File: config.mk
export PLATFORM = asap7
export DESIGN_NAME = sender_fifo
export DESIGN_NICKNAME = d
export VERILOG_FILES = /design/src/rtl/sender_fifo.sv
export SDC_FILE = /design/constraint.sdc
export NUM_CORES = 1
export LEC_CHECK = 0
export BUFFER_PORTS_ARGS = -buffer_cell BUFx2_ASAP7_75t_R
export CORE_MARGIN = 0.75
export CORE_UTILIZATION = 48
export CORNER = TC
export CTS_CLUSTER_DIAMETER = 50
export DETAILED_ROUTE_END_ITERATION = 7
export HOLD_SLACK_MARGIN = 6.0
export PLACE_DENSITY = 0.68
export SLEW_MARGIN = 20
export SYNTH_ARGS = -nofsm -noshare
export SYNTH_HDL_FRONTEND = slang
export SYNTH_SLANG_ARGS = --single-unit
File: constraint.sdc
# times in ps, capacitances in fF
create_clock -name clk -period 570 [get_ports clk]
set_clock_uncertainty 20 [all_clocks]
set_input_delay 28.5 -clock clk [delete_from_list [all_inputs] [get_ports clk]]
set_output_delay 28.5 -clock clk [all_outputs]
set_load 1 [all_outputs]
File: src/rtl/sender_fifo.sv
// sender_fifo: DEPTH-word FIFO draining to a receiver over a four-phase Request/Ack
// handshake, with Ack timeout, bounded retry, word drop (Error) and Overflow reporting.
`timescale 1ns/1ps
`default_nettype none

module sender_fifo #(
  parameter int WIDTH     = 16,
  parameter int DEPTH     = 4,
  parameter int TIMEOUT   = 8,
  parameter int MAX_RETRY = 2
) (
  input  logic                     clk,
  input  logic                     Reset,
  input  logic                     Transmit,
  input  logic [WIDTH-1:0]         DataIn,
  input  logic                     Ack,
  output logic                     Ready,
  output logic                     Request,
  output logic [WIDTH-1:0]         DataOut,
  output logic [$clog2(DEPTH):0]   Count,
  output logic                     Overflow,
  output logic                     Error
);

  localparam int AW = $clog2(DEPTH);
  localparam int CW = AW + 1;
  localparam int TW = (TIMEOUT > 1) ? $clog2(TIMEOUT) : 1;
  localparam int RW = ($clog2(MAX_RETRY + 1) > 0) ? $clog2(MAX_RETRY + 1) : 1;

  localparam logic [CW-1:0] FULL_COUNT = CW'(DEPTH);
  localparam logic [TW-1:0] TIMER_LAST = TW'(TIMEOUT - 1);
  localparam logic [RW-1:0] RETRY_MAX  = RW'(MAX_RETRY);

  localparam logic [1:0] IDLE     = 2'd0;
  localparam logic [1:0] REQ      = 2'd1;
  localparam logic [1:0] WAIT_LOW = 2'd2;
  localparam logic [1:0] BACKOFF  = 2'd3;

  logic [WIDTH-1:0] mem [DEPTH];
  logic [AW-1:0]    wr_ptr;
  logic [AW-1:0]    rd_ptr;
  logic [1:0]       state;
  logic [TW-1:0]    timer;
  logic [RW-1:0]    retry;

  logic full;
  logic push;
  logic pop;
  logic timed_out;
  logic give_up;

  assign full      = (Count == FULL_COUNT);
  assign Ready     = !full;
  assign push      = Transmit && !full;
  assign timed_out = (state == REQ) && !Ack && (timer == TIMER_LAST);
  assign give_up   = timed_out && !(retry < RETRY_MAX);
  // Ack on the timeout edge still counts as a successful transfer.
  assign pop       = (state == REQ) && (Ack || give_up);

  always_ff @(posedge clk) begin
    if (push) begin
      mem[wr_ptr] <= DataIn;
    end
  end

  always_ff @(posedge clk) begin
    if (Reset) begin
      wr_ptr   <= '0;
      rd_ptr   <= '0;
      Count    <= '0;
      Overflow <= 1'b0;
    end else begin
      Overflow <= Transmit && full;
      if (push) begin
        wr_ptr <= wr_ptr + 1'b1;
      end
      if (pop) begin
        rd_ptr <= rd_ptr + 1'b1;
      end
      case ({push, pop})
        2'b10:   Count <= Count + 1'b1;
        2'b01:   Count <= Count - 1'b1;
        default: Count <= Count;
      endcase
    end
  end

  always_ff @(posedge clk) begin
    if (Reset) begin
      state   <= IDLE;
      Request <= 1'b0;
      DataOut <= '0;
      Error   <= 1'b0;
      timer   <= '0;
      retry   <= '0;
    end else begin
      Error <= 1'b0;
      case (state)
        IDLE: begin
          if (Count != '0) begin
            DataOut <= mem[rd_ptr];
            Request <= 1'b1;
            timer   <= '0;
            retry   <= '0;
            state   <= REQ;
          end
        end
        REQ: begin
          if (Ack) begin
            Request <= 1'b0;
            state   <= WAIT_LOW;
          end else if (timed_out) begin
            Request <= 1'b0;
            if (give_up) begin
              Error <= 1'b1;
              state <= IDLE;
            end else begin
              retry <= retry + 1'b1;
              state <= BACKOFF;
            end
          end else begin
            timer <= timer + 1'b1;
          end
        end
        BACKOFF: begin
          Request <= 1'b1;
          timer   <= '0;
          state   <= REQ;
        end
        WAIT_LOW: begin
          if (!Ack) begin
            state <= IDLE;
          end
        end
        default: state <= IDLE;
      endcase
    end
  end

endmodule

`default_nettype wire

File: asap7_excerpts/config.mk
# From asap7/config.mk (excerpt)
# A value set with ?= is a default, which the design's own settings replace.
export DONT_USE_CELLS          = *x1p*_ASAP7* *xp*_ASAP7*
export DONT_USE_CELLS          += SDF* ICG*
export IO_PLACER_H             ?= M4
export IO_PLACER_V             ?= M5
export PLACE_DENSITY ?= 0.60
export MIN_ROUTING_LAYER       ?= M2
export MIN_CLK_ROUTING_LAYER   ?= M4
export MAX_ROUTING_LAYER       ?= M7
File: asap7_excerpts/tech.lef
# From asap7/lef/asap7_tech_1x_201209.lef (excerpt)
LAYER M2
  TYPE ROUTING ;
  DIRECTION HORIZONTAL ;
  WIDTH 0.018 ;
  PITCH 0.045 0.036 ;
END M2
LAYER M3
  TYPE ROUTING ;
  DIRECTION VERTICAL ;
  PITCH 0.036 ;
  WIDTH 0.018 ;
END M3
LAYER M4
  TYPE ROUTING ;
  DIRECTION HORIZONTAL ;
  PITCH 0.048 ;
  WIDTH 0.024 ;
END M4
LAYER M5
  TYPE ROUTING ;
  DIRECTION VERTICAL ;
  PITCH 0.048 ;
  WIDTH 0.024 ;
END M5
LAYER M6
  TYPE ROUTING ;
  DIRECTION HORIZONTAL ;
  PITCH 0.064 ;
  WIDTH 0.032 ;
END M6
LAYER M7
  TYPE ROUTING ;
  DIRECTION VERTICAL ;
  PITCH 0.064 ;
  WIDTH 0.032 ;
  TYPE ROUTING ;
  DIRECTION VERTICAL ;
END M7
# From asap7/lef/asap7sc7p5t_28_R_1x_220121a.lef (excerpt)
SITE asap7sc7p5t
  CLASS CORE ;
  SIZE 0.054 BY 0.270 ;
END asap7sc7p5t
File: asap7_excerpts/setRC.tcl
# From asap7/setRC.tcl (excerpt)
# Resistance in kohm and capacitance in fF, per um of wire. Final timing uses extracted values instead.
set_layer_rc -layer M2 -resistance 4.62311E-02 -capacitance 1.84542E-01
set_layer_rc -layer M3 -resistance 3.63251E-02 -capacitance 1.53955E-01
set_layer_rc -layer M4 -resistance 2.03083E-02 -capacitance 1.89434E-01
set_layer_rc -layer M5 -resistance 1.93005E-02 -capacitance 1.71593E-01
set_layer_rc -layer M6 -resistance 1.18619E-02 -capacitance 1.76146E-01
set_layer_rc -layer M7 -resistance 1.25311E-02 -capacitance 1.47030E-01
set_wire_rc -signal -resistance 3.23151E-02 -capacitance 1.73323E-01
set_wire_rc -clock -resistance 5.13971E-02 -capacitance 1.44549E-01
File: asap7_excerpts/cells.lib
/* An excerpt, not the whole library; the values are those that the flow read. Cells: for some kinds
   of gate, the type with the most total area after synthesis of run 1. It also covers part of the
   worst setup path after layout of run 1. Delay tables are given for some arcs of that path, cut to
   the rows and columns near its slews and loads. Where several tables fit an arc's edges, the
   slowest sets its delay; tables that set no delay on this path are left out. Units and nominal
   conditions, the same in each file, are given once. Other cells, attributes and tables are
   omitted. */
/* asap7/lib/NLDM/asap7sc7p5t_AO_RVT_TT_nldm_211120.lib.gz */
library (asap7sc7p5t_AO_RVT_TT_nldm_211120) {
  delay_model : table_lookup;
  capacitive_load_unit (1,ff);
  leakage_power_unit : "1pW";
  time_unit : "1ps";
  voltage_unit : "1V";
  nom_temperature : 25;
  nom_voltage : 0.7;
  operating_conditions (PVT_0P7V_25C) {
    process : 1;
    temperature : 25;
    voltage : 0.7;
  }
  lu_table_template (delay_template_7x7_x1) {
    variable_1 : input_net_transition;
    variable_2 : total_output_net_capacitance;
  }
  cell (AO21x1_ASAP7_75t_R) {
    area : 0.08748;
    leakage_power () {
      value : 121.333;
    }
    pin (Y) {
      direction : output;
      function : "(A1 * A2) + (B)";
      timing () {
        related_pin : "B";
        timing_sense : positive_unate;
        timing_type : combinational;
        when : "(!A1 * A2)";
        cell_fall (delay_template_7x7_x1) {
          index_1 ("5, 10, 20");
          index_2 ("0.72, 1.44");
          values ( \
            "20.81, 23.8612", \
            "22.0584, 25.1099", \
            "24.6174, 27.6486" \
          );
        }
      }
    }
    pin (A1) {
      direction : input;
      capacitance : 0.556025;
      rise_capacitance : 0.556025;
      fall_capacitance : 0.547479;
    }
    pin (A2) {
      direction : input;
      capacitance : 0.57002;
      rise_capacitance : 0.57002;
      fall_capacitance : 0.56961;
    }
    pin (B) {
      direction : input;
      capacitance : 0.570737;
      rise_capacitance : 0.56451;
      fall_capacitance : 0.570737;
    }
  }
}
/* asap7/lib/NLDM/asap7sc7p5t_INVBUF_RVT_TT_nldm_220122.lib.gz */
library (asap7sc7p5t_INVBUF_RVT_TT_nldm_211120) {
  lu_table_template (delay_template_7x7_x1) {
    variable_1 : input_net_transition;
    variable_2 : total_output_net_capacitance;
  }
  cell (BUFx2_ASAP7_75t_R) {
    area : 0.0729;
    pin (Y) {
      direction : output;
      function : "A";
      timing () {
        related_pin : "A";
        timing_sense : positive_unate;
        timing_type : combinational;
        cell_fall (delay_template_7x7_x1) {
          index_1 ("10, 20");
          index_2 ("1.44, 2.88");
          values ( \
            "20.1543, 23.2247", \
            "23.8343, 26.8191" \
          );
        }
      }
    }
    pin (A) {
      direction : input;
      capacitance : 0.534279;
      rise_capacitance : 0.534279;
      fall_capacitance : 0.53423;
    }
  }
}
/* asap7/lib/NLDM/asap7sc7p5t_OA_RVT_TT_nldm_211120.lib.gz */
library (asap7sc7p5t_OA_RVT_TT_nldm_211120) {
  lu_table_template (delay_template_7x7_x1) {
    variable_1 : input_net_transition;
    variable_2 : total_output_net_capacitance;
  }
  cell (OA211x2_ASAP7_75t_R) {
    area : 0.11664;
    leakage_power () {
      value : 158.446;
    }
    pin (Y) {
      direction : output;
      function : "(A1 * B * C) + (A2 * B * C)";
    }
    pin (A1) {
      direction : input;
      capacitance : 0.488092;
      rise_capacitance : 0.483123;
      fall_capacitance : 0.488092;
    }
    pin (A2) {
      direction : input;
      capacitance : 0.516908;
      rise_capacitance : 0.516651;
      fall_capacitance : 0.516908;
    }
    pin (B) {
      direction : input;
      capacitance : 0.393812;
      rise_capacitance : 0.393812;
      fall_capacitance : 0.387549;
    }
    pin (C) {
      direction : input;
      capacitance : 0.404454;
      rise_capacitance : 0.404454;
      fall_capacitance : 0.395856;
    }
  }
  cell (OA21x2_ASAP7_75t_R) {
    area : 0.10206;
    pin (Y) {
      direction : output;
      function : "(A1 * B) + (A2 * B)";
      timing () {
        related_pin : "A2";
        timing_sense : positive_unate;
        timing_type : combinational;
        cell_rise (delay_template_7x7_x1) {
          index_1 ("20, 40");
          index_2 ("5.76, 11.52, 23.04");
          values ( \
            "35.1427, 46.9353, 69.8954", \
            "40.6171, 52.3912, 75.3931" \
          );
        }
      }
    }
    pin (A1) {
      direction : input;
      capacitance : 0.554684;
      rise_capacitance : 0.547145;
      fall_capacitance : 0.554684;
    }
    pin (A2) {
      direction : input;
      capacitance : 0.584891;
      rise_capacitance : 0.583924;
      fall_capacitance : 0.584891;
    }
    pin (B) {
      direction : input;
      capacitance : 0.572654;
      rise_capacitance : 0.572654;
      fall_capacitance : 0.565111;
    }
  }
}
/* asap7/lib/NLDM/asap7sc7p5t_SEQ_RVT_TT_nldm_220123.lib */
library (asap7sc7p5t_SEQ_RVT_TT_nldm_220123) {
  lu_table_template (delay_template_7x7) {
    variable_1 : input_net_transition;
    variable_2 : total_output_net_capacitance;
  }
  cell (DFFHQNx1_ASAP7_75t_R) {
    area : 0.2916;
    leakage_power () {
      value : 229.737;
    }
    pin (QN) {
      direction : output;
      function : "IQN";
      timing () {
        related_pin : "CLK";
        timing_sense : non_unate;
        timing_type : rising_edge;
        cell_fall (delay_template_7x7) {
          index_1 ("10, 20, 40, 80");
          index_2 ("2.88, 5.76, 11.52");
          values ( \
            "60.6831, 73.1098, 93.7363", \
            "63.9543, 76.3841, 97.0178", \
            "69.5821, 82.014, 102.663", \
            "77.3232, 89.7627, 110.403" \
          );
        }
      }
    }
    pin (CLK) {
      direction : input;
      capacitance : 0.474736;
      rise_capacitance : 0.474467;
      fall_capacitance : 0.474736;
    }
    pin (D) {
      direction : input;
      capacitance : 0.558822;
      rise_capacitance : 0.558822;
      fall_capacitance : 0.555706;
    }
    ff (IQN,IQNN) {
      clocked_on : "CLK";
      next_state : "!D";
    }
  }
}
/* asap7/lib/NLDM/asap7sc7p5t_SIMPLE_RVT_TT_nldm_211120.lib.gz */
library (asap7sc7p5t_SIMPLE_RVT_TT_nldm_211120) {
  lu_table_template (delay_template_7x7_x1) {
    variable_1 : input_net_transition;
    variable_2 : total_output_net_capacitance;
  }
  cell (AND3x1_ASAP7_75t_R) {
    area : 0.08748;
    pin (Y) {
      direction : output;
      function : "(A * B * C)";
      timing () {
        related_pin : "C";
        timing_sense : positive_unate;
        timing_type : combinational;
        cell_rise (delay_template_7x7_x1) {
          index_1 ("20, 40, 80");
          index_2 ("11.52, 23.04, 46.08");
          values ( \
            "70.8849, 116.319, 207.043", \
            "74.0579, 119.489, 210.214", \
            "79.0223, 124.483, 215.224" \
          );
        }
      }
    }
    pin (A) {
      direction : input;
      capacitance : 0.589755;
      rise_capacitance : 0.589102;
      fall_capacitance : 0.589755;
    }
    pin (B) {
      direction : input;
      capacitance : 0.553015;
      rise_capacitance : 0.553015;
      fall_capacitance : 0.541101;
    }
    pin (C) {
      direction : input;
      capacitance : 0.55229;
      rise_capacitance : 0.55229;
      fall_capacitance : 0.539277;
    }
  }
  cell (NAND2x2_ASAP7_75t_R) {
    area : 0.1458;
    pin (Y) {
      direction : output;
      function : "(!A) + (!B)";
      timing () {
        related_pin : "A";
        timing_sense : negative_unate;
        timing_type : combinational;
        cell_rise (delay_template_7x7_x1) {
          index_1 ("20, 40, 80, 160");
          index_2 ("1.44, 2.88");
          values ( \
            "15.6461, 18.69", \
            "21.1904, 25.2834", \
            "28.903, 34.6813", \
            "40.2223, 47.9293" \
          );
        }
      }
    }
    pin (A) {
      direction : input;
      capacitance : 1.92205;
      rise_capacitance : 1.92205;
      fall_capacitance : 1.84754;
    }
    pin (B) {
      direction : input;
      capacitance : 2.03952;
      rise_capacitance : 2.03814;
      fall_capacitance : 2.03952;
    }
  }
  cell (NOR2x1_ASAP7_75t_R) {
    area : 0.08748;
    leakage_power () {
      value : 82.0628;
    }
    pin (Y) {
      direction : output;
      function : "(!A * !B)";
      timing () {
        related_pin : "B";
        timing_sense : negative_unate;
        timing_type : combinational;
        cell_fall (delay_template_7x7_x1) {
          index_1 ("20, 40");
          index_2 ("0.72, 1.44");
          values ( \
            "11.6821, 14.8341", \
            "15.2783, 19.5744" \
          );
        }
      }
    }
    pin (A) {
      direction : input;
      capacitance : 1.00136;
      rise_capacitance : 0.963743;
      fall_capacitance : 1.00136;
    }
    pin (B) {
      direction : input;
      capacitance : 1.01718;
      rise_capacitance : 1.01718;
      fall_capacitance : 1.01471;
    }
  }
}
Use of the excerpt's cells after synthesis of run 1
{"cell": "DFFHQNx1", "count": 97, "area_um2": 28.285}
{"cell": "NOR2x1", "count": 67, "area_um2": 5.861}
{"cell": "AO21x1", "count": 56, "area_um2": 4.899}
{"cell": "OA211x2", "count": 34, "area_um2": 3.966}
{"cell": "BUFx2", "count": 16, "area_um2": 1.166}
{"cell": "AND3x1", "count": 7, "area_um2": 0.612}
{"cell": "OA21x2", "count": 5, "area_um2": 0.510}
{"cell": "NAND2x2", "count": 1, "area_um2": 0.146}
{"cell": "other types (23)", "count": 187, "area_um2": 17.525}
{"cell": "all cells", "count": 470, "area_um2": 62.971}

Slew, load and delay along the final worst setup path of run 1
With extracted wires. A load is pins plus wire; the timer also models wire resistance, so a delay can differ from the table's value at that load.
{"block": "layout_launch", "kind": "reg2reg", "launch_clk_at_ps": 65.5}
{"cell": "DFFHQNx1", "arc": "CLK->QN", "edge_in_out": "rise->fall", "wire_delay_in_ps": 0.0, "input_slew_ps": 29.1, "load_fF": 4.48, "arc_delay_ps": 73.2, "out_arrival_ps": 138.8}
{"cell": "NAND2x2", "arc": "A->Y", "edge_in_out": "fall->rise", "wire_delay_in_ps": 0.4, "input_slew_ps": 47.3, "load_fF": 2.08, "arc_delay_ps": 24.5, "out_arrival_ps": 163.6}
{"cell": "OA21x2", "arc": "A2->Y", "edge_in_out": "rise->rise", "wire_delay_in_ps": 0.2, "input_slew_ps": 24.5, "load_fF": 8.31, "arc_delay_ps": 41.1, "out_arrival_ps": 204.9}
{"cell": "AND3x1", "arc": "C->Y", "edge_in_out": "rise->rise", "wire_delay_in_ps": 1.1, "input_slew_ps": 43.4, "load_fF": 20.67, "arc_delay_ps": 106.8, "out_arrival_ps": 312.8}
{"cell": "BUFx3", "arc": "A->Y", "edge_in_out": "rise->rise", "wire_delay_in_ps": 8.3, "input_slew_ps": 198.7, "load_fF": 9.76, "arc_delay_ps": 57.5, "out_arrival_ps": 378.6}
{"cell": "NOR2x1", "arc": "B->Y", "edge_in_out": "rise->fall", "wire_delay_in_ps": 1.3, "input_slew_ps": 37.4, "load_fF": 0.66, "arc_delay_ps": 14.5, "out_arrival_ps": 394.4}
{"cell": "AO21x1", "arc": "B->Y", "edge_in_out": "fall->fall", "wire_delay_in_ps": 0.1, "input_slew_ps": 15.3, "load_fF": 0.69, "arc_delay_ps": 23.3, "out_arrival_ps": 417.7}
{"cell": "BUFx2", "arc": "A->Y", "edge_in_out": "fall->fall", "wire_delay_in_ps": 0.1, "input_slew_ps": 13.3, "load_fF": 0.71, "arc_delay_ps": 19.8, "out_arrival_ps": 437.6}
{"block": "layout_capture", "arrival_time_ps": 437.7, "required_ps": 613.4, "setup_slack_ps": 175.8}

==> out/results.tsv, run 1 <==
stage	metric	value	unit
die	die_y	13.0	um
timing	final_max_slew_viol_count	0	
final_layout	fillers	691	
cts	cts_buffers	9	
drt	drc	0	
place	placed_cell_area	65.9	um^2
final_layout	diodes	0	
cts	cts.path.max_buffers	2	
worst_setup_path	criticalPathCategory	flop to flop	
timing	fin_ws	176	ps
drt	routedWlPerCell	1.63	um
synth	syn_inst	470	
power	p_int	0.600	mW
power	pwr-share-seq	47.4	%
place	pre_cts_ws	200	ps
worst_setup_path	worstPathMaxFanout	23	
cts	post_cts.repair.setup_buffers	0	
worst_setup_path	cp-start-kind	flop	
power	vdd_ir_drop_max	3130	uV
flow_run	max-cap-violations	0	
final_layout	seq_area	28.3	um^2
power	p_per_area	11700	nW/um^2
final_layout	area_delta_synth_final	16.7	%
worst_setup_path	end_kind	flop	
timing	setup_violations	0	
final_layout	fin_util	56.9	%
die	die_x	13.0	um
power	p_comb_share	36.8	%
global_routing	grt_util_all_layers	8.30	%
timing	setup_tns	0	ps
synth	ys_warn_count	1	
final_layout	multi_input_area	29.5	um^2
worst_hold_path	min_path_type	input port to flop	
drt	vias_per_cell	6.32	
status	outcome	finished, final reports clean	
die	num_rows	42	
timing	slew_headroom	37.9	%
die	start_util	48.7	%
final_layout	stdcell_area	73.5	um^2
timing	tightest_slew	199	ps
die	die_area	168	um^2
cts	clkSinkCount	97	
cts	cts-htree-levels	3	
drt	drtIter0Drc	71	
drt	wl	1080	um
synth	yosysSeqAreaShare	44.9	%
global_routing	grt_pass1_vias	4019	
synth	synth_cell_type_count	31	
worst_setup_path	worst_ep_required_time	613	ps
timing	max_freq	2540	MHz
timing	finalHoldViolCount	0	
synth	synth_fp_nets	490	
drt	ant_nets	0	
power	leakagePower	58.9	nW
drt	drtPass1Iterations	4	
final_layout	layout_commonest_cell	BUFx2	
final_layout	nets	591	
cts	cts.clk_slew.worst_paths	29	ps
global_routing	grt_overflow	0	
timing	finalCriticalPeriod	394	ps
cts	cts_tree	done	
die	io_pins	43	
die	core	129	um^2
cts	cts_root_buffer	BUFx4	
global_routing	grt_max_degree	37	
power	p_sw	0.261	mW
power	switching_share	30.3	%
place	place_congestion	0.516	
power	power_frac_clock	15.9	%
final_layout	drive_gt1_share	39.2	%
timing	rsz0062_at_grt	false	
place	portBuffers	42	
drt	vias	4174	
synth	syn_area	63.0	um^2
global_routing	grt_pass1_wl	1780	um
synth	avgSynthCellArea	0.134	um^2
timing	finalCritPeriodShare	69.2	%
worst_setup_path	critical_path_arrival	438	ps
cts	clock_latency	66	ps
synth	ys_ff_latch	97	
final_layout	mostFrequentLayoutCells	116 x BUFx2, 95 x DFFHQNx1, 67 x NOR2x1	
place	hpwl	650	um
==> path summary, 6_finish.rpt <==
kind | cells past startpoint | startpoint | slack, ps | to
worst min register to register | 1 | timer[2] | 47 | timer[2]
worst min-delay path | 6 | Transmit | 9 | Overflow
worst max-delay path | 7 | Count[0] | 176 | mem[3][15]
worst max register to register | 7 | Count[0] | 176 | mem[3][15]
==> per-stage QoR <==
stage	cells	power (mW)	hold WS, ps
floorplan	470	0.674	16.7
global route	660	0.891	6.40
detailed placement	570	0.709	37.3
finish	660	0.861	8.54
global placement	570	0.707	36.8
CTS	660	0.863	6.64
==> synth_stat cells <==
cell type  instances  area (um^2)
AO211x2            1        0.233
NAND2x2            1        0.146
DFFHQNx1          97         28.3
BUFx3              6        0.525
NAND2x1           21         1.84
OA211x2           34         3.97
OA21x2             5        0.510
NOR3x1             1        0.160
OR5x1              1        0.117
AND4x1             3        0.306
BUFx6f             2        0.292
INVx2              1       0.0583
AOI221x1           1        0.204
OR3x1             24         2.10
BUFx2             16         1.17
BUFx4f             3        0.350
XNOR2x2            4        0.642
AO21x1            56         4.90
INVx1             51         2.23
INVx3              1       0.0729
AOI21x1            1        0.117
AO21x2            11         1.12
AND3x1             7        0.612
BUFx12f            2        0.525
OR4x1              3        0.306
AND3x4             3        0.612
NOR2x1            67         5.86
OR2x2              5        0.437
AND2x2            23         2.01
AND5x1             1        0.117
AOI211x1          18         3.15
==> routing by layer <==
metal	track usage (%)	wire length [um]	vias up
M1	-	-	1768
M7	0	0	-
M3	16.8	523	150
M4	2.26	74	33
M6	0	0	0
M5	2.37	22	0
M2	19.0	457	2223
==> repair_timing <==
action	4_1_cts	5_1_grt
gates resized for setup	0	0
hold buffers	74	0
endpoints found under the hold margin	74	0
==> cell type report <==
cell class                      instances  area share (%)
Multi-Input combinational cell        291            40.1
Clock inverter                          3           0.417
Sequential cell                        97            38.5
Tap cell                               84            3.33
Clock buffer                           13            2.56
Timing Repair Buffer                  119            11.9
Inverter                               53            3.21
==> worst max-delay path, stage by stage, from the launching register on <==
cell,delay (ps)
DFFHQNx1,73
NAND2x2,25
OA21x2,41
AND3x1,107
BUFx3,57
NOR2x1,14
AO21x1,23
BUFx2,20
==> cell families (layout without fill, tap and decap cells) <==
kind of cell / Yosys count / after routing / share of synthesized area [%]
xor gates and xnor gates: 4 / 4 / 1.02
buffers and inverters: 82 / 188 / 8.29
and+or+nand+nor: 160 / 160 / 23.2
DFF: 97 / 97 / 44.9
AOI/OAI and AO/OA: 127 / 127 / 22.6
==> sequential cells by signal, summed over array words and instances, names as in the netlist, 2 cells and up <==
| name | flops |
|---|---|
| Count | 3 |
| DataOut | 16 |
| mem | 64 |
| rd_ptr | 2 |
| retry | 2 |
| state | 2 |
| timer | 3 |
| wr_ptr | 2 |
==> power by group through the flow <==
stage	sequential, mW	combinational, mW	clock (mW)
final	0.408	0.317	0.137
after global routing	0.413	0.334	0.144
after CTS	0.408	0.316	0.139
after detailed placement	0.417	0.292	0
after global placement	0.417	0.290	0
after floorplan	0.407	0.267	0
Note: power is estimated with default switching activity, not from simulation.
==> inputs of run 2 (changes only) <==
- ABC_AREA: default -> 1
- clock period: 570 -> 390 ps (I/O delays scaled with it)
==> run 2 against run 1 <==
  * First-iteration DRC count decreased by 34%
  * Clock-buffer cell count is 2 higher
  * Wire length up 0.74%
  * Worst setup slack got worse by 130 ps
  * Worst hold slack gained 0.17 ps
  * Area after synthesis rose by 0.97%
  * Critical path depth up 2
  * Die area grew 0.87%
  * Core utilization up 0.34 points
  * Register-to-register slack got worse by 130 ps
  * Maximum frequency up 14%
  * Critical endpoint is now mem[3][11]
==> out/results.tsv, run 2 <==
stage	metric	value	unit	change
status	outcome	finished, final reports clean		unchanged
global_routing	grt_pass1_vias	4139		was 4019
synth	synth_ff_type	DFFHQNx1		unchanged
drt	drtIter0Drc	47		was 71
cts	clock_latency	65	ps	was 66 ps
synth	synth_fp_nets	512		was 490
cts	cts.path.max_buffers	2		unchanged
synth	avgSynthCellArea	0.129	um^2	was 0.134 um^2
drt	vias_per_cell	6.37		was 6.32
synth	synth_most_common_cell	AO21x1		was DFFHQNx1
synth	ys_warn_count	1		unchanged
timing	finalCritPeriodShare	88.9	%	was 69.2%
synth	synth-compound-area-share	27.7	%	was 22.6%
final_layout	largest-register	mem		unchanged
worst_setup_path	worst_ep_required_time	432	ps	was 613 ps
final_layout	top_regs	mem: 64 flops, DataOut: 16 flops		unchanged
power	pwr-share-seq	46.7	%	was 47.4%
cts	post_cts.repair.setup_buffers	0		unchanged
cts	cts_tree	done		unchanged
drt	drc	0		unchanged
final_layout	stdcell_area	74.6	um^2	was 73.5 um^2
place	portBuffers	42		unchanged
worst_setup_path	criticalPathCategory	flop to flop		unchanged
final_layout	drive_gt1_share	37.4	%	was 39.2%
drt	wl_m3	514	um	was 523 um
timing	setup_tns	0	ps	unchanged
cts	clkSinkCount	97		unchanged
cts	cts.clk_slew.worst_paths	26	ps	was 29 ps
synth	syn_inst	492		was 470
timing	rsz0062_at_grt	false		unchanged
global_routing	grt_overflow	0		unchanged
power	switching_share	32.1	%	was 30.3%
flow_run	max-cap-violations	0		unchanged
synth	synth_area_leaders	DFFHQNx1 44%, AO21x1 14%, OA21x2 8.2%		was DFFHQNx1 45%, NOR2x1 9.3%, AO21x1 7.8%
final_layout	diodes	0		unchanged
synth	synth_cell_type_count	28		was 31
final_layout	seq_area	28.3	um^2	about the same
die	die_x	13.0	um	about the same
worst_hold_path	min_path_type	input port to flop		unchanged
worst_setup_path	path_cells	NAND2x2 -> INVx3 -> NAND2x2 -> AND2x4 -> NAND2x1 -> NOR2x2 -> NOR2x1 -> AO21x1 -> BUFx2		was NAND2x2 -> OA21x2 -> AND3x1 -> BUFx3 -> NOR2x1 -> AO21x1 -> BUFx2
die	start_util	48.7	%	about the same
timing	setup_violations	0		unchanged
power	p_comb_share	39.1	%	was 36.8%
final_layout	nets	620		was 591
place	place_congestion	0.554		was 0.516
die	die_y	13.0	um	about the same
cts	cts-htree-levels	3		unchanged
synth	synth-simple-area-share	20.2	%	was 23.2%
power	p_sw	0.399	mW	was 0.261 mW
die	io_pins	43		unchanged
final_layout	area_delta_synth_final	17.4	%	was 16.7%
worst_setup_path	worstPathMaxFanout	33		was 23
worst_setup_path	cp-start-kind	flop		unchanged
global_routing	grt_pass1_wl	1810	um	was 1780 um
worst_setup_path	critPathMostFrequentCell	NAND2x2		
worst_setup_path	cpMaxStageDelayCell	NOR2x2		was AND3x1
synth	syn_area	63.6	um^2	was 63.0 um^2
synth	synth_xor_area_share	0.504	%	was 1.02%
drt	ant_nets	0		unchanged
die	core	130	um^2	was 129 um^2
cts	cts_root_buffer	BUFx4		unchanged
timing	tightest_slew	218	ps	was 199 ps
power	p_int	0.846	mW	was 0.600 mW
final_layout	layout_commonest_cell	BUFx2		unchanged
timing	finalHoldViolCount	0		unchanged
drt	wl_m4	69	um	was 74 um
place	placed_cell_area	67.0	um^2	was 65.9 um^2
timing	final_max_slew_viol_count	0		unchanged
worst_setup_path	slowest_delay	72	ps	was 107 ps
power	p_per_area	16700	nW/um^2	was 11700 nW/um^2
drt	drtPass1Iterations	2		was 4
final_layout	fillers	685		was 691
cts	cts-hold-fix-buffers	74		unchanged
global_routing	grt_util_all_layers	8.37	%	was 8.30%
worst_setup_path	critPathBufInv	2		unchanged
timing	max_freq	2880	MHz	was 2540 MHz
global_routing	grt_max_degree	35		was 37
final_layout	largest_reg_flops	64		unchanged
worst_setup_path	end_kind	flop		unchanged
cts	cts_buffers	9		unchanged
die	num_rows	42		unchanged
worst_setup_path	cp_top_family	simple AND/OR/NAND/NOR gates		unchanged
power	leakagePower	61.7	nW	was 58.9 nW
synth	synth_top_area_cell	DFFHQNx1		unchanged
drt	m2_length	473	um	was 457 um
synth	synth_top_area_share	44.5	%	was 44.9%
synth	async_reset_ff_share	0	%	unchanged
final_layout	mostFrequentLayoutCells	126 x BUFx2, 102 x AO21x1, 97 x DFFHQNx1		was 116 x BUFx2, 95 x DFFHQNx1, 67 x NOR2x1
synth	synthAdderAreaFrac	0	%	unchanged
drt	vias	4387		was 4174
timing	slew_headroom	31.8	%	was 37.9%
drt	wl	1090	um	was 1080 um
timing	finalCriticalPeriod	347	ps	was 394 ps
worst_setup_path	critical_path_arrival	389	ps	was 438 ps
cts	cts.repair.resized	0		unchanged
synth	synth_common_cells	102 x AO21x1, 97 x DFFHQNx1, 51 x OA21x2, 46 x NAND2x1, 44 x NOR2x1		was 97 x DFFHQNx1, 67 x NOR2x1, 56 x AO21x1, 51 x INVx1, 34 x OA211x2
final_layout	multi_input_area	30.8	um^2	was 29.5 um^2
synth	ys_ff_latch	97		unchanged
synth	synth_comb_area_leader	compound AO/OA/AOI/OAI gates		was simple AND/OR/NAND/NOR gates
power	vdd_ir_drop_max	4840	uV	was 3130 uV
die	die_area	169	um^2	was 168 um^2
synth	yosysSeqAreaShare	44.5	%	was 44.9%
drt	routedWlPerCell	1.58	um	was 1.63 um
place	hpwl	685	um	was 650 um
power	power_frac_clock	14.2	%	was 15.9%
-- run 2: layout make-up --
cell class | count | area share (%)
Sequential cell | 97 | 37.9
Tap cell | 84 | 3.28
Inverter | 46 | 2.79
Timing Repair Buffer | 125 | 12.3
Clock buffer | 15 | 2.36
Clock inverter | 1 | 0.0977
Multi-Input combinational cell | 321 | 41.2
-- run 2: worst min-delay path: stages --
cell and delay (ps):
BUFx2 15, BUFx2 17, BUFx2 17, BUFx2 20, AO21x1 21
-- run 2: final timing paths --
path | from | endpoint | slack, ps | cells past startpoint
worst max-delay path | Count[0] | mem[3][11] | 43 | 9
worst min-delay path | DataIn[6] | mem[3][6] | 9 | 5
worst max register to register | Count[0] | mem[3][11] | 43 | 9
worst min register to register | mem[0][6] | mem[0][6] | 45 | 2
-- run 2: through the flow --
stage / hold WS (ps) / power [mW] / utilization [%] / setup WS (ps) / instances
after floorplan: 3.07 / 0.983 / - / 95.2 / 492
after global placement: 25.9 / 1.04 / 51.3 / 56.0 / 593
after detailed placement: 25.7 / 1.05 / 51.3 / 50.3 / 593
after CTS: 6.01 / 1.25 / 56.9 / 45.6 / 683
after global routing: 6.36 / 1.29 / 57.2 / 29.8 / 689
final: 8.71 / 1.25 / 57.2 / 43.2 / 689
-- run 2: routing by layer --
layer	GRT usage, %	vias to the layer above	share of wire (%)
M1	-	1831	-
M2	19.8	2341	44
M3	16.4	182	47
M4	1.90	33	6.4
M5	2.87	0	2.6
M6	0	0	0
M7	0	-	0
-- run 2: cell families (layout without fill, tap and decap cells) --
group	after synthesis	count (layout)
buf+inv	74	187
simple gates	136	136
compound gates	183	183
flops	97	97
xor+xnor	2	2
-- run 2: power groups by stage --
stage               clock network (mW)  registers, mW  logic [mW]
floorplan                            0          0.588       0.395
global placement                     0          0.596       0.448
detailed placement                   0          0.596       0.452
CTS                              0.178          0.582       0.488
global route                     0.187          0.589       0.517
finish                           0.176          0.582       0.488
==> inputs of run 3 (changes only) <==
- CELL_PAD_IN_SITES_DETAIL_PLACEMENT: default -> 0
- CELL_PAD_IN_SITES_GLOBAL_PLACEMENT: default -> 1
- CORE_UTILIZATION: 48 -> 47
- PLACE_DENSITY: 0.68 -> default
- PLACE_DENSITY_LB_ADDON: default -> 0.1
==> run 3 against run 2 <==
  * Clock-buffer cell count decreased by 2
  * Worst setup slack got worse by 1.5 ps
  * Combinational power about the same
  * Die area rose by 1.9%
  * Cell count up 0.44%
  * Sequential share of layout area shrank 0.16 points
  * Clock power increased by 5%
  * Worst hold slack gained 0.32 ps
  * Maximum frequency shrank 0.43%
==> out/results.tsv, run 3 (synthesis gave the netlist of run 2 again) <==
stage	metric	value	unit	change
power	p_sw	0.402	mW	was 0.399 mW
final_layout	nets	623		was 620
timing	tightest_slew	153	ps	was 218 ps
drt	wl_m4	62	um	was 69 um
final_layout	diodes	0		unchanged
drt	drtPass1Iterations	3		was 2
final_layout	drive_gt1_share	37.7	%	was 37.4%
worst_setup_path	critical_path_arrival	391	ps	was 389 ps
final_layout	stdcell_area	75.0	um^2	was 74.6 um^2
cts	cts.clk_slew.worst_paths	28	ps	was 26 ps
drt	vias	4293		was 4387
cts	cts_buffers	9		unchanged
drt	wl	1120	um	was 1090 um
worst_setup_path	worstPathMaxFanout	33		unchanged
final_layout	area_delta_synth_final	17.9	%	was 17.4%
worst_setup_path	slowest_delay	73	ps	was 72 ps
worst_setup_path	cpMaxStageDelayCell	NOR2x2		unchanged
cts	cts.path.max_buffers	2		unchanged
power	vdd_ir_drop_max	4960	uV	was 4840 uV
timing	rsz0062_at_grt	false		unchanged
place	place_congestion	0.511		was 0.554
global_routing	grt_pass1_wl	1870	um	was 1810 um
flow_run	max-cap-violations	0		unchanged
power	totalPowerFinal	1.25	mW	about the same
power	switching_share	32.1	%	about the same
drt	vias_per_cell	6.20		was 6.37
final_layout	top_regs	mem: 64 flops, DataOut: 16 flops		unchanged
place	hpwl	700	um	was 685 um
final_layout	largest-register	mem		unchanged
worst_setup_path	path_cells	NAND2x2 -> INVx3 -> NAND2x2 -> AND2x4 -> NAND2x1 -> NOR2x2 -> NOR2x1 -> AO21x1 -> BUFx2		unchanged
die	die_x	13.1	um	was 13.0 um
cts	clock_latency	66	ps	was 65 ps
worst_setup_path	critPathBufInv	2		unchanged
global_routing	grt_overflow	0		unchanged
timing	finalCriticalPeriod	348	ps	was 347 ps
timing	setup_tns	0	ps	unchanged
cts	cts_root_buffer	BUFx4		unchanged
die	start_util	48.3	%	was 48.7%
place	placed_cell_area	67.1	um^2	was 67.0 um^2
timing	finalHoldViolCount	0		unchanged
global_routing	grt_util_all_layers	8.30	%	was 8.37%
die	io_pins	43		unchanged
power	power_frac_clock	14.8	%	was 14.2%
timing	slew_headroom	52.2	%	was 31.8%
final_layout	mostFrequentLayoutCells	124 x BUFx2, 102 x AO21x1, 97 x DFFHQNx1		was 126 x BUFx2, 102 x AO21x1, 97 x DFFHQNx1
drt	routedWlPerCell	1.62	um	was 1.58 um
drt	drc	0		unchanged
power	p_comb_share	38.9	%	was 39.1%
cts	cts-htree-levels	3		unchanged
worst_setup_path	end_kind	flop		unchanged
drt	ant_nets	0		unchanged
power	p_int	0.852	mW	was 0.846 mW
final_layout	layout_commonest_cell	BUFx2		unchanged
drt	drtIter0Drc	70		was 47
power	leakagePower	62.1	nW	was 61.7 nW
place	portBuffers	42		unchanged
die	num_rows	42		unchanged
power	p_per_area	16700	nW/um^2	about the same
die	core	132	um^2	was 130 um^2
drt	m2_length	533	um	was 473 um
global_routing	grt_pass1_vias	4094		was 4139
worst_setup_path	criticalPathCategory	flop to flop		unchanged
timing	max_freq	2870	MHz	was 2880 MHz
worst_setup_path	cp_top_family	simple AND/OR/NAND/NOR gates		unchanged
drt	wl_m3	493	um	was 514 um
worst_setup_path	critPathMostFrequentCell	NAND2x2		unchanged
worst_setup_path	worst_ep_required_time	432	ps	about the same
cts	cts_tree	done		unchanged
die	die_area	172	um^2	was 169 um^2
global_routing	grt_max_degree	35		unchanged
timing	final_max_slew_viol_count	0		unchanged
worst_setup_path	cp-start-kind	flop		unchanged
cts	clkSinkCount	97		unchanged
status	outcome	finished, final reports clean		unchanged
timing	setup_violations	0		unchanged
worst_hold_path	min_path_type	input port to flop		unchanged
die	die_y	13.1	um	was 13.0 um
final_layout	fin_util	56.9	%	was 57.2%
final_layout	largest_reg_flops	64		unchanged
timing	finalCritPeriodShare	89.3	%	was 88.9%
power	pwr-share-seq	46.3	%	was 46.7%
run 3: cell count changes in the layout (fill, tap and decap cells not counted):
cell    previous run  this run
BUFx3              2         5
BUFx6f             1         0
BUFx10             0         1
INVx3              2         4
BUFx2            126       124
run 3: worst paths after layout:
check / start / end / slack (ps) / cells past startpoint
worst max-delay path: Count[0] / mem[3][12] / 42 / 9
worst min-delay path: DataIn[1] / mem[2][1] / 9 / 5
worst max register to register: Count[0] / mem[3][12] / 42 / 9
worst min register to register: mem[0][7] / mem[0][7] / 45 / 2
run 3: worst register-to-register path: stages, from the launching register on:
cell	delay, ps
DFFHQNx1	69
NAND2x2	26
INVx3	15
NAND2x2	16
AND2x4	28
NAND2x1	21
NOR2x2	73
NOR2x1	32
AO21x1	26
BUFx2	19
run 3: timing repair:
action / in CTS / in global routing
gates resized for setup: 0 / 0
setup buffers: 0 / 0
hold buffers: 79 / 2
endpoints found under the hold margin: 92 / 3
run 3: power groups by stage:
stage | clock (mW) | combinational (mW) | sequential, mW
finish | 0.185 | 0.488 | 0.581
global route | 0.198 | 0.518 | 0.589
CTS | 0.190 | 0.490 | 0.581
detailed placement | 0 | 0.453 | 0.595
global placement | 0 | 0.450 | 0.595
floorplan | 0 | 0.395 | 0.588
run 3: final cells by class:
type,instances,area [um^2]
Clock buffer,13,1.75
Inverter,46,2.08
Clock inverter,3,0.219
Sequential cell,97,28.3
Fill cell,710,56.7
Tap cell,84,2.45
Timing Repair Buffer,128,9.40
Multi-Input combinational cell,321,30.8
run 3: through the flow:
stage | setup slack (ps) | hold WS, ps | cells
2_1_floorplan | 95.2 | 3.07 | 492
3_3_place_gp | 52.7 | 26.1 | 595
3_5_place_dp | 48.4 | 26.3 | 595
4_1_cts | 42.4 | 6.14 | 690
5_1_grt | 26.8 | 6.49 | 692
6_report | 41.7 | 9.03 | 692
run 3: layer usage:
| layer | track usage (%) | vias to the layer above | share of wire (%) |
|---|---|---|---|
| M7 | 0 | - | 0 |
| M6 | 0 | 0 | 0 |
| M5 | 2.97 | 2 | 2.8 |
| M4 | 1.87 | 34 | 5.5 |
| M3 | 15.0 | 142 | 44 |
| M2 | 20.9 | 2278 | 48 |
| M1 | - | 1837 | - |
